===== config.mk =====
export PLATFORM = ihp-sg13g2
export DESIGN_NAME = mem_rr_arbiter
export DESIGN_NICKNAME = d
export VERILOG_FILES = /design/src/rtl/mem_rr_arbiter.sv
export SDC_FILE = /design/constraint.sdc
export NUM_CORES = 1
export LEC_CHECK = 0
export ABC_AREA = 1
export BUFFER_PORTS_ARGS = -buffer_cell sg13g2_buf_2
export CAP_MARGIN = 5
export CORE_AREA = 20 20 237 240
export CTS_CLUSTER_DIAMETER = 80
export DETAILED_ROUTE_END_ITERATION = 12
export DIE_AREA = 0 0 257 260
export PLACE_DENSITY = 0.45
export SKIP_LAST_GASP = 1
export SLEW_MARGIN = 25
export SYNTH_ARGS = -nofsm -noshare
export SYNTH_HDL_FRONTEND = slang
export SYNTH_SLANG_ARGS = --single-unit

===== constraint.sdc =====
create_clock -name clk_i -period 1.8 [get_ports clk_i]
set_clock_uncertainty 0.15 [all_clocks]
set_input_delay 0.18 -clock clk_i [delete_from_list [all_inputs] [get_ports clk_i]]
set_output_delay 0.18 -clock clk_i [all_outputs]
set_load 0.005 [all_outputs]

===== src/rtl/mem_rr_arbiter.sv =====
// mem_rr_arbiter: shares one narrow memory request/response port between NumPorts requesters.
//
// Requests are arbitrated round-robin and forwarded with zero added latency. Every accepted read
// pushes the requester index into an in-order ID FIFO. Each downstream read response is routed to
// the port at the FIFO head, so any fixed or variable downstream latency works. Writes produce no
// response and never take a FIFO slot.
//
// Ports:
//   clk_i, rst_ni           clock, asynchronous active-low reset
//   req_valid_i/ready_o     per-port request handshake
//   req_addr_i/write_i      per-port address and write flag (1 = write)
//   req_wdata_i/strb_i      per-port write data and byte strobes
//   rsp_valid_o             one-hot read-data valid, routed to the issuing port
//   rsp_data_o              read data, broadcast to all ports
//   rsp_ready_i             per-port read-data ready
//   mem_req_*               downstream request (muxed from the granted port)
//   mem_rsp_*               downstream read response
//   outstanding_o           number of reads in flight
//   stall_cnt_o             per-port 32-bit saturating stall counters
//                           (only with LAGD_MEM_ARB_STALL_CNT_EN defined)
//
// Optional feature macro: LAGD_MEM_ARB_STALL_CNT_EN

module mem_rr_arbiter #(
  parameter int unsigned NumPorts       = 4,
  parameter int unsigned AddrWidth      = 48,
  parameter int unsigned DataWidth      = 64,
  parameter int unsigned MaxOutstanding = 4,
  localparam int unsigned IdxW  = (NumPorts > 1) ? $clog2(NumPorts) : 1,
  localparam int unsigned StrbW = DataWidth / 8,
  localparam int unsigned CntW  = $clog2(MaxOutstanding + 1),
  localparam int unsigned PtrW  = (MaxOutstanding > 1) ? $clog2(MaxOutstanding) : 1
) (
  input  logic                          clk_i,
  input  logic                          rst_ni,
  input  logic [NumPorts-1:0]           req_valid_i,
  output logic [NumPorts-1:0]           req_ready_o,
  input  logic [NumPorts*AddrWidth-1:0] req_addr_i,
  input  logic [NumPorts-1:0]           req_write_i,
  input  logic [NumPorts*DataWidth-1:0] req_wdata_i,
  input  logic [NumPorts*StrbW-1:0]     req_strb_i,
  output logic [NumPorts-1:0]           rsp_valid_o,
  output logic [DataWidth-1:0]          rsp_data_o,
  input  logic [NumPorts-1:0]           rsp_ready_i,
  output logic                          mem_req_valid_o,
  input  logic                          mem_req_ready_i,
  output logic [AddrWidth-1:0]          mem_addr_o,
  output logic                          mem_write_o,
  output logic [DataWidth-1:0]          mem_wdata_o,
  output logic [StrbW-1:0]              mem_strb_o,
  input  logic                          mem_rsp_valid_i,
  input  logic [DataWidth-1:0]          mem_rsp_data_i,
  output logic                          mem_rsp_ready_o,
`ifdef LAGD_MEM_ARB_STALL_CNT_EN
  output logic [NumPorts*32-1:0]        stall_cnt_o,
`endif
  output logic [CntW-1:0]               outstanding_o
);

  logic [IdxW-1:0]     rr_q, rr_d;
  logic [IdxW-1:0]     grant;
  logic                any_elig;
  logic                handshake;
  logic [NumPorts-1:0] eligible;

  logic [IdxW-1:0] id_q [MaxOutstanding];
  logic [PtrW-1:0] wr_ptr_q, rd_ptr_q;
  logic [CntW-1:0] count_q;
  logic            fifo_full, fifo_empty;
  logic            push, pop;
  logic [IdxW-1:0] head;

  function automatic logic [PtrW-1:0] ptr_inc(input logic [PtrW-1:0] p);
    return (p == PtrW'(MaxOutstanding - 1)) ? '0 : p + 1'b1;
  endfunction

  assign fifo_full  = (count_q == CntW'(MaxOutstanding));
  assign fifo_empty = (count_q == '0);

  // A full FIFO blocks reads only; full is the registered count, so a pop never frees a slot
  // for a push in the same cycle.
  assign eligible = req_valid_i & (req_write_i | {NumPorts{~fifo_full}});

  // First eligible port at or after the round-robin pointer, wrapping.
  always_comb begin
    int unsigned idx;
    idx      = 0;
    grant    = rr_q;
    any_elig = 1'b0;
    for (int unsigned k = 0; k < NumPorts; k++) begin
      idx = 32'(rr_q) + k;
      if (idx >= NumPorts) idx = idx - NumPorts;
      if (!any_elig && eligible[IdxW'(idx)]) begin
        any_elig = 1'b1;
        grant    = IdxW'(idx);
      end
    end
  end

  assign mem_req_valid_o = any_elig;
  assign mem_addr_o      = req_addr_i[grant*AddrWidth +: AddrWidth];
  assign mem_write_o     = req_write_i[grant];
  assign mem_wdata_o     = req_wdata_i[grant*DataWidth +: DataWidth];
  assign mem_strb_o      = req_strb_i[grant*StrbW +: StrbW];

  assign handshake = any_elig && mem_req_ready_i;
  assign push      = handshake && !mem_write_o;

  always_comb begin
    req_ready_o        = '0;
    req_ready_o[grant] = handshake;
  end

  always_comb begin
    rr_d = rr_q;
    if (handshake) rr_d = (grant == IdxW'(NumPorts - 1)) ? '0 : grant + 1'b1;
  end

  // Response routing; with an empty FIFO any response is accepted and dropped.
  assign head       = id_q[rd_ptr_q];
  assign rsp_data_o = mem_rsp_data_i;

  always_comb begin
    rsp_valid_o     = '0;
    mem_rsp_ready_o = 1'b1;
    if (!fifo_empty) begin
      rsp_valid_o[head] = mem_rsp_valid_i;
      mem_rsp_ready_o   = rsp_ready_i[head];
    end
  end

  assign pop           = !fifo_empty && mem_rsp_valid_i && mem_rsp_ready_o;
  assign outstanding_o = count_q;

  always_ff @(posedge clk_i or negedge rst_ni) begin
    if (!rst_ni) begin
      rr_q     <= '0;
      wr_ptr_q <= '0;
      rd_ptr_q <= '0;
      count_q  <= '0;
      for (int i = 0; i < MaxOutstanding; i++) id_q[i] <= '0;
    end else begin
      rr_q <= rr_d;
      if (push) begin
        id_q[wr_ptr_q] <= grant;
        wr_ptr_q       <= ptr_inc(wr_ptr_q);
      end
      if (pop) rd_ptr_q <= ptr_inc(rd_ptr_q);
      if (push && !pop)      count_q <= count_q + 1'b1;
      else if (!push && pop) count_q <= count_q - 1'b1;
    end
  end

`ifdef LAGD_MEM_ARB_STALL_CNT_EN
  logic [31:0] stall_cnt_q [NumPorts];

  always_ff @(posedge clk_i or negedge rst_ni) begin
    if (!rst_ni) begin
      for (int i = 0; i < NumPorts; i++) stall_cnt_q[i] <= '0;
    end else begin
      for (int i = 0; i < NumPorts; i++) begin
        if (req_valid_i[i] && !req_ready_o[i] && (stall_cnt_q[i] != 32'hFFFF_FFFF)) begin
          stall_cnt_q[i] <= stall_cnt_q[i] + 32'd1;
        end
      end
    end
  end

  always_comb begin
    stall_cnt_o = '0;
    for (int i = 0; i < NumPorts; i++) stall_cnt_o[i*32 +: 32] = stall_cnt_q[i];
  end
`endif

`ifndef SYNTHESIS
  rsp_onehot_a : assert property (@(posedge clk_i) disable iff (!rst_ni)
    $onehot0(rsp_valid_o)) else $error("rsp_valid_o has more than one bit set");
  req_ready_onehot_a : assert property (@(posedge clk_i) disable iff (!rst_ni)
    $onehot0(req_ready_o)) else $error("req_ready_o has more than one bit set");
  outstanding_max_a : assert property (@(posedge clk_i) disable iff (!rst_ni)
    outstanding_o <= CntW'(MaxOutstanding)) else $error("outstanding_o above MaxOutstanding");
  rsp_when_empty_a : assert property (@(posedge clk_i) disable iff (!rst_ni)
    !(mem_rsp_valid_i && fifo_empty)) else $error("read response with no read in flight");
`endif

endmodule


==> results of run 1 <==
cells by family (layout without fill, tap and decap cells):
family	after synthesis	after routing	synth area share [%]
multiplexers	3	3	0.831
buffers and inverters	138	854	15.1
XOR/XNOR	8	8	1.77
AO/OA/AOI/OAI	259	259	42.4
AND/OR/NAND/NOR	225	225	27.1
flip-flops	17	17	12.7
sequential cells by signal, indices dropped and copies added (netlist names):
name	count
id_q	8
outstanding_o	3
rd_ptr_q	2
rr_q	2
wr_ptr_q	2
cell usage in the layout, fill, tap and decap left out, types with 2 or more instances in the layout:
cell type    n
buf_2      649
o21ai_1     13
buf_16      46
and2_1       3
nand2b_1     5
a21oi_1      5
a22oi_1    241
dfrbpq_1    15
mux2_1       3
buf_1       72
xnor2_1      7
nand3_1     25
dfrbpq_2     2
buf_8       64
nand4_1      2
nor2_2       9
nor2_1       7
nor2b_1      2
nand2_1    146
buf_4        4
inv_1       17
nand2_2     21
how the worst min path moves through the flow:
| stage | slack, ns | depth (start not counted) | startpoint | to |
|---|---|---|---|---|
| 4_1_cts | 0.13 | 1 | rst_ni | wr_ptr_q[1]$_DFFE_PN0P_ |
| 3_3_place_gp | 0.13 | 2 | id_q[2]$_DFFE_PN0P_ | id_q[2]$_DFFE_PN0P_ |
| 5_1_grt | 0.14 | 1 | rst_ni | wr_ptr_q[1]$_DFFE_PN0P_ |
| 6_report | 0.13 | 1 | rst_ni | wr_ptr_q[1]$_DFFE_PN0P_ |
| 3_5_place_dp | 0.13 | 2 | id_q[3]$_DFFE_PN0P_ | id_q[3]$_DFFE_PN0P_ |
| 2_1_floorplan | 0.12 | 2 | id_q[6]$_DFFE_PN0P_ | id_q[6]$_DFFE_PN0P_ |
critical path, stage by stage (launching register included):
cell      delay [ns]
dfrbpq_2        0.18
nor2_2          0.11
nand3b_1        0.13
nand3_1         0.07
nand3_1         0.10
nand2_2         0.07
nand2_2         0.06
buf_1           0.07
nor2b_1         0.05
nor2_1          0.05
nand2_2         0.05
nand2_2         0.06
buf_2           0.08
nand2_2         0.03
nand2_2         0.07
nor2_2          0.11
buf_8           0.14
buf_2           0.14
a22oi_1         0.12
nand2_1         0.05
buf_2           0.08
final cells by class:
cell class              instances  area [um^2]  area share [%]
clock buffers                   5          118           0.746
multi-input cells             495         4790            30.3
flip-flops and latches         17          836            5.29
inverters                      16         94.3           0.597
clock inverters                 3         16.3           0.103
repair buffers                830         9950            62.9
per-stage QoR:
step / hold slack (ns) / area (um^2) / setup WS [ns] / setup TNS (ns)
after detailed placement: 0.134 / 13500 / -0.568 / -49.69
after global routing: 0.137 / 15800 / -0.696 / -90.35
after floorplan: 0.118 / 7070 / -0.141 / -8.98
final: 0.131 / 15800 / -0.494 / -61.73
after CTS: 0.134 / 15400 / -0.516 / -63.86
after global placement: 0.130 / 13500 / -0.371 / -41.67
metal layers:
layer   share of wire (%)  vias up  GRT usage, %
Metal4                3.0       12         0.333
Metal5                1.4        -         0.509
Metal3                 50      196          16.6
Metal2                 45     3575          19.8
Metal1                  -     3809             -
what timing repair did:
| action | 4_1_cts | 5_1_grt |
|---|---|---|
| pin swaps | 67 | 57 |
| setup buffers | 46 | 18 |
| resized for setup | 123 | 44 |
| setup endpoints to repair | 139 | 148 |
| hold endpoints to repair | 0 | 0 |
| hold buffers | 0 | 0 |
| cloned | 0 | 0 |
==> results by group, run 1 <==
Place
  – Placer Congestion: 0.685
  – Hpwl dp: 45.3 mm
  – Inst Count DP: 1,312
  – Port buffer count: 629

Routing
  – Iteration-0 DRC Markers: 370
  – Via Count: 7,592
  – WL/cell: 36.9 um
  – Wl on Metal2: 22.9 mm
  – Metal3 wire len: 25.2 mm
  – Metal4 routed WL: 1.54 mm
  – Post-route ant nets: 0
  – Final wirelength: 50.4 mm
  – Detailed Routing Iterations Pass 1: 4
  – Drc violations: 0
  – Post-DR vias/cell: 5.56

Yosys
  – Most frequent cell after synthesis: a22oi_1
  – Mapped Area: 0.00656 mm^2
  – Synth top area share: 39.9%
  – Ys Warns: 1
  – Register bit total from synthesis: 17
  – Seq/Total Area, Yosys: 12.7%
  – Synth top area cells: a22oi_1, nand2_1, buf_1
  – Commonest cells in the netlist: a22oi_1, nand2_1, buf_1
  – Cell taking the most area after synthesis: a22oi_1
  – Most used DFF post-synth: dfrbpq_1
  – Net Count, Synth: 1,210
  – Yosys stat area: 0.00655 mm^2
  – Syn Area/Cell: 10.1 um^2
  – Cells after Synth: 650
  – Synth cell types: 25

Timing
  – PnR worst setup slack: -0.494 ns
  – Slew Limit Fails: 0
  – Hold Fails Final Rpt: 0
  – RSZ-0062 raised after global routing: true
  – Max-Slew Margin vs Limit: 92.3%
  – Crit share post-route: 127%
  – Max-fanout violation count: 0
  – Max Fclk: 436 MHz
  – Slew @ Worst Pin: 0.193 ns
  – Final setup fails: 139
  – Fin crit period: 2.29 ns

Clock tree
  – Clock-pin slew on the worst setup and hold paths: 0.03 ns
  – CTS Buffer Depth: 2
  – TritonCTS clock tree: built
  – H-tree levels: 2
  – Clock root buffer: buf_8
  – Num CTS Buffers: 5
  – Clock Sinks: 17
  – Clock Latency Late Sink: 0.14 ns

Worst setup path
  – Reg2reg path depth: 22
  – WP data required: 1.47 ns
  – Critical Path Fanout Max: 7
  – Reg2reg setup slack: -0.39 ns
  – R2R Path Start: outstanding_o[1]$_DFFE_PN0P_
  – Worst Setup SP: outstanding_o[1]$_DFFE_PN0P_
  – Worst Setup End Kind: primary output
  – FF-to-FF End: id_q[0]$_DFFE_PN0P_
  – Crit path DAT: 1.96 ns
  – Type of origin of the critical path: register
  – Crit path capture: mem_wdata_o[16]
  – WS Path Type: register to primary output

Cells and area
  – Share of cells above drive strength 1: 58.5%
  – # fillers: 3,196
  – Final std cells w/o fill: 1,366
  – Nets: 1,925
  – Diodes inserted: 0
  – Area grow syn2layout: 141%
  – Finished Core Util: 33.9%

Die
  – Die area: 0.0668 mm^2
  – Core Footprint: 0.0466 mm^2
  – Rows: 57
  – Starting Density: 14.1%
  – Chip height: 260 um
  – Tap Count: 0
  – Die W: 257 um
  – Num ports: 758

Job
  – Max Cap Violations: 0

Hold path
  – Hold Crit Class: input pin to async pin

Global route
  – First-pass GRT wire length: 67.5 mm
  – Gr ovfl total: 0
  – Vias in the first global route: 7,868
  – Total GRT Usage: 9.25%
  – Antenna violations before repair: 0
  – Largest net degree at the start of global routing: 9

Run status
  – Failing checks: setup timing
  – Status: complete, but fails checks
Power of run 1 is left out: the tool's default activity adds up to more than one toggle a clock period on the data nets, which glitch-free logic cannot reach.
==> run 2: changes to the inputs <==
Settings changed: BUFFER_PORTS_ARGS -buffer_cell sg13g2_buf_2 to unset, CORE_AREA 20 20 237 240 to 20 20 240 243, DIE_AREA 0 0 257 260 to 0 0 260 263, DONT_BUFFER_PORTS set to 1, PLACE_DENSITY 0.45 to unset.
Clock period 1.8 ns to 2.5 ns, I/O delays scaled along.
==> run 2 against run 1 <==
Highest routed layer unchanged. The flow still finishes with violations (setup timing). Largest cell class is now multi-input gates. Register-to-register slack gained 0.51 ns. Cell count shrank 50%. Critical path depth is 2 higher. Global-route usage fell by 1.6 points. Routed wire length down 13%. Setup slack better by 0.48 ns. Design area shrank 47%.
==> results by group, run 2 (synthesis gave the netlist of run 1 again) <==
Clock tree
  – Hold buffer count at cts: 0
  – H-tree levels: 2
  – CTS Buffer Depth: 2
  – Clock Sinks: 17
  – TritonCTS clock tree: built
  – Clock-pin slew on the worst setup and hold paths: 0.03 ns
  – Clock Latency Late Sink: 0.14 ns
  – Num CTS Buffers: 5
  – Clock root buffer: buf_8

Place
  – Placer Congestion: 0.764
  – Placement Cell Area: 0.00703 mm^2
  – Port buffer count: 0
  – Hpwl dp: 39.5 mm

Cells and area
  – Max FFs per register: 8
  – Largest regs: id_q: 8 flops, outstanding_o: 3 flops
  – Most frequent cells in the layout: a22oi_1, nand2_1, nand2_2
  – Diodes inserted: 0
  – Nets: 1,245
  – Most common cell after layout, fill and taps aside: a22oi_1
  – Area grow syn2layout: 28.4%
  – Largest Register: id_q
  – Storage cell area: 836 um^2
  – Share of cells above drive strength 1: 25.9%
  – Area taken by multi-input logic gates: 0.00494 mm^2
  – Finished Core Util: 17.5%
  – # fillers: 3,504
  – Final instance area: 0.00843 mm^2

Die
  – Die W: 260 um
  – Core Footprint: 0.0482 mm^2
  – Rows: 58
  – Chip height: 263 um
  – Starting Density: 13.6%
  – Die area: 0.0684 mm^2
  – Tap Count: 0
  – Num ports: 758

Routing
  – Post-route ant nets: 0
  – Via Count: 5,790
  – WL/cell: 63.9 um
  – Final wirelength: 43.8 mm
  – Iteration-0 DRC Markers: 437
  – Detailed Routing Iterations Pass 1: 4
  – Drc violations: 0
  – Post-DR vias/cell: 8.44

Run status
  – Failing checks: setup timing
  – Status: complete, but fails checks

Timing
  – Max-Slew Margin vs Limit: 90.0%
  – RSZ-0062 raised after global routing: true
  – Final setup fails: 6
  – Max-fanout violation count: 0
  – Crit share post-route: 101%
  – Max Fclk: 397 MHz
  – Fin crit period: 2.52 ns
  – Total Neg Setup Slack: -0.0516 ns
  – Final hold slack: 0.0576 ns
  – Slew @ Worst Pin: 0.251 ns
  – Hold Fails Final Rpt: 0
  – Slew Limit Fails: 0
  – PnR worst setup slack: -0.0174 ns

Worst setup path
  – Worst path slowest cell: dfrbpq_2
  – Critical Path Fanout Max: 8
  – Reg2reg path depth: 22
  – Worst path most repeated cell: nand2_2
  – Crit-path cells: nor2_2, nand3_1, nand3_1, nand3_1, nand2_2, nand2_2, nor2_2, nand3_1, buf_4, nand2_2, nand2_2, nand2_2, buf_1, nor2_2, buf_8, buf_16, buf_16, buf_16, buf_16, buf_16, a22oi_1, nand2_2
  – Type of origin of the critical path: register
  – WS Path Type: register to primary output
  – Worst Setup End Kind: primary output
  – Reg2reg setup slack: 0.12 ns
  – WP buf/inv: 8
  – WP data required: 2.10 ns
  – R2R Path Start: outstanding_o[0]$_DFFE_PN0P_
  – CP top delay family: simple AND/OR/NAND/NOR gates
  – FF-to-FF End: id_q[5]$_DFFE_PN0P_
  – Crit path DAT: 2.12 ns
  – Largest stage delay on the critical path: 0.18 ns

Hold path
  – Hold Crit Class: input pin to async pin

Global route
  – Vias in the first global route: 5,317
  – Largest net degree at the start of global routing: 18
  – Total GRT Usage: 7.69%
  – Gr ovfl total: 0
  – First-pass GRT wire length: 55.9 mm
  – Antenna violations before repair: 0

Job
  – Max Cap Violations: 0
run 2: changes by cell type in the layout (fill, tap and decap cells not counted), sizes merged:
| cell | previous run | this run |
|---|---|---|
| buf | 835 | 155 |
run 2: stage by stage:
step / cells / setup slack, ns
floorplan: 650 / 0.426
global placement: 640 / -0.0964
detailed placement: 640 / -0.197
CTS: 670 / -0.0345
global route: 686 / -0.196
finish: 686 / -0.0174
run 2: how the worst max path moves through the flow:
stage	startpoint	depth (start not counted)	end
after floorplan	outstanding_o[0]$_DFFE_PN0P_	17	mem_strb_o[4]
after global placement	req_write_i[1]	19	mem_wdata_o[62]
after detailed placement	outstanding_o[0]$_DFFE_PN0P_	19	mem_wdata_o[62]
after CTS	outstanding_o[1]$_DFFE_PN0P_	18	mem_wdata_o[62]
after global routing	outstanding_o[0]$_DFFE_PN0P_	20	mem_wdata_o[62]
final	outstanding_o[0]$_DFFE_PN0P_	22	mem_wdata_o[6]
run 2: cell type report:
class,count,share of cell area (%)
clock inverter,3,0.194
inverter,16,1.10
clock buffer,5,1.40
multi-input combinational,495,58.6
timing repair buffer,150,28.7
sequential,17,9.93
run 2: routing by layer:
metal   up-vias  global-route usage [%]  routed length (um)
Metal1     2453                       -                   -
Metal2     2892                    17.6               19800
Metal3      431                    11.9               19100
Metal4       14                    1.80                4480
Metal5        -                   0.281                 421
run 2: worst register-to-register path: stages, from the launching register on:
cell and delay, ns:
dfrbpq_2 0.18, nor2_2 0.10, nand3_1 0.13, nand3_1 0.09, nand3_1 0.11, nand2_2 0.06, nand2_1 0.10, nor2b_1 0.09
nor2_2 0.05, nand2_2 0.05, nand2_2 0.07, nand2_2 0.04, nand2_2 0.07, buf_8 0.09, buf_1 0.07, buf_1 0.14
nand3_1 0.06, nand2_1 0.07, nor2_2 0.08, nand2_2 0.12, nor2b_2 0.12, nand2_2 0.09, o21ai_1 0.11
run 2: timing repair:
item / in CTS / in global routing
pin swaps: 19 / 41
setup buffers: 22 / 22
gates resized for setup: 50 / 114
setup endpoints to repair: 121 / 134
Power of run 2 is left out for the same reason.
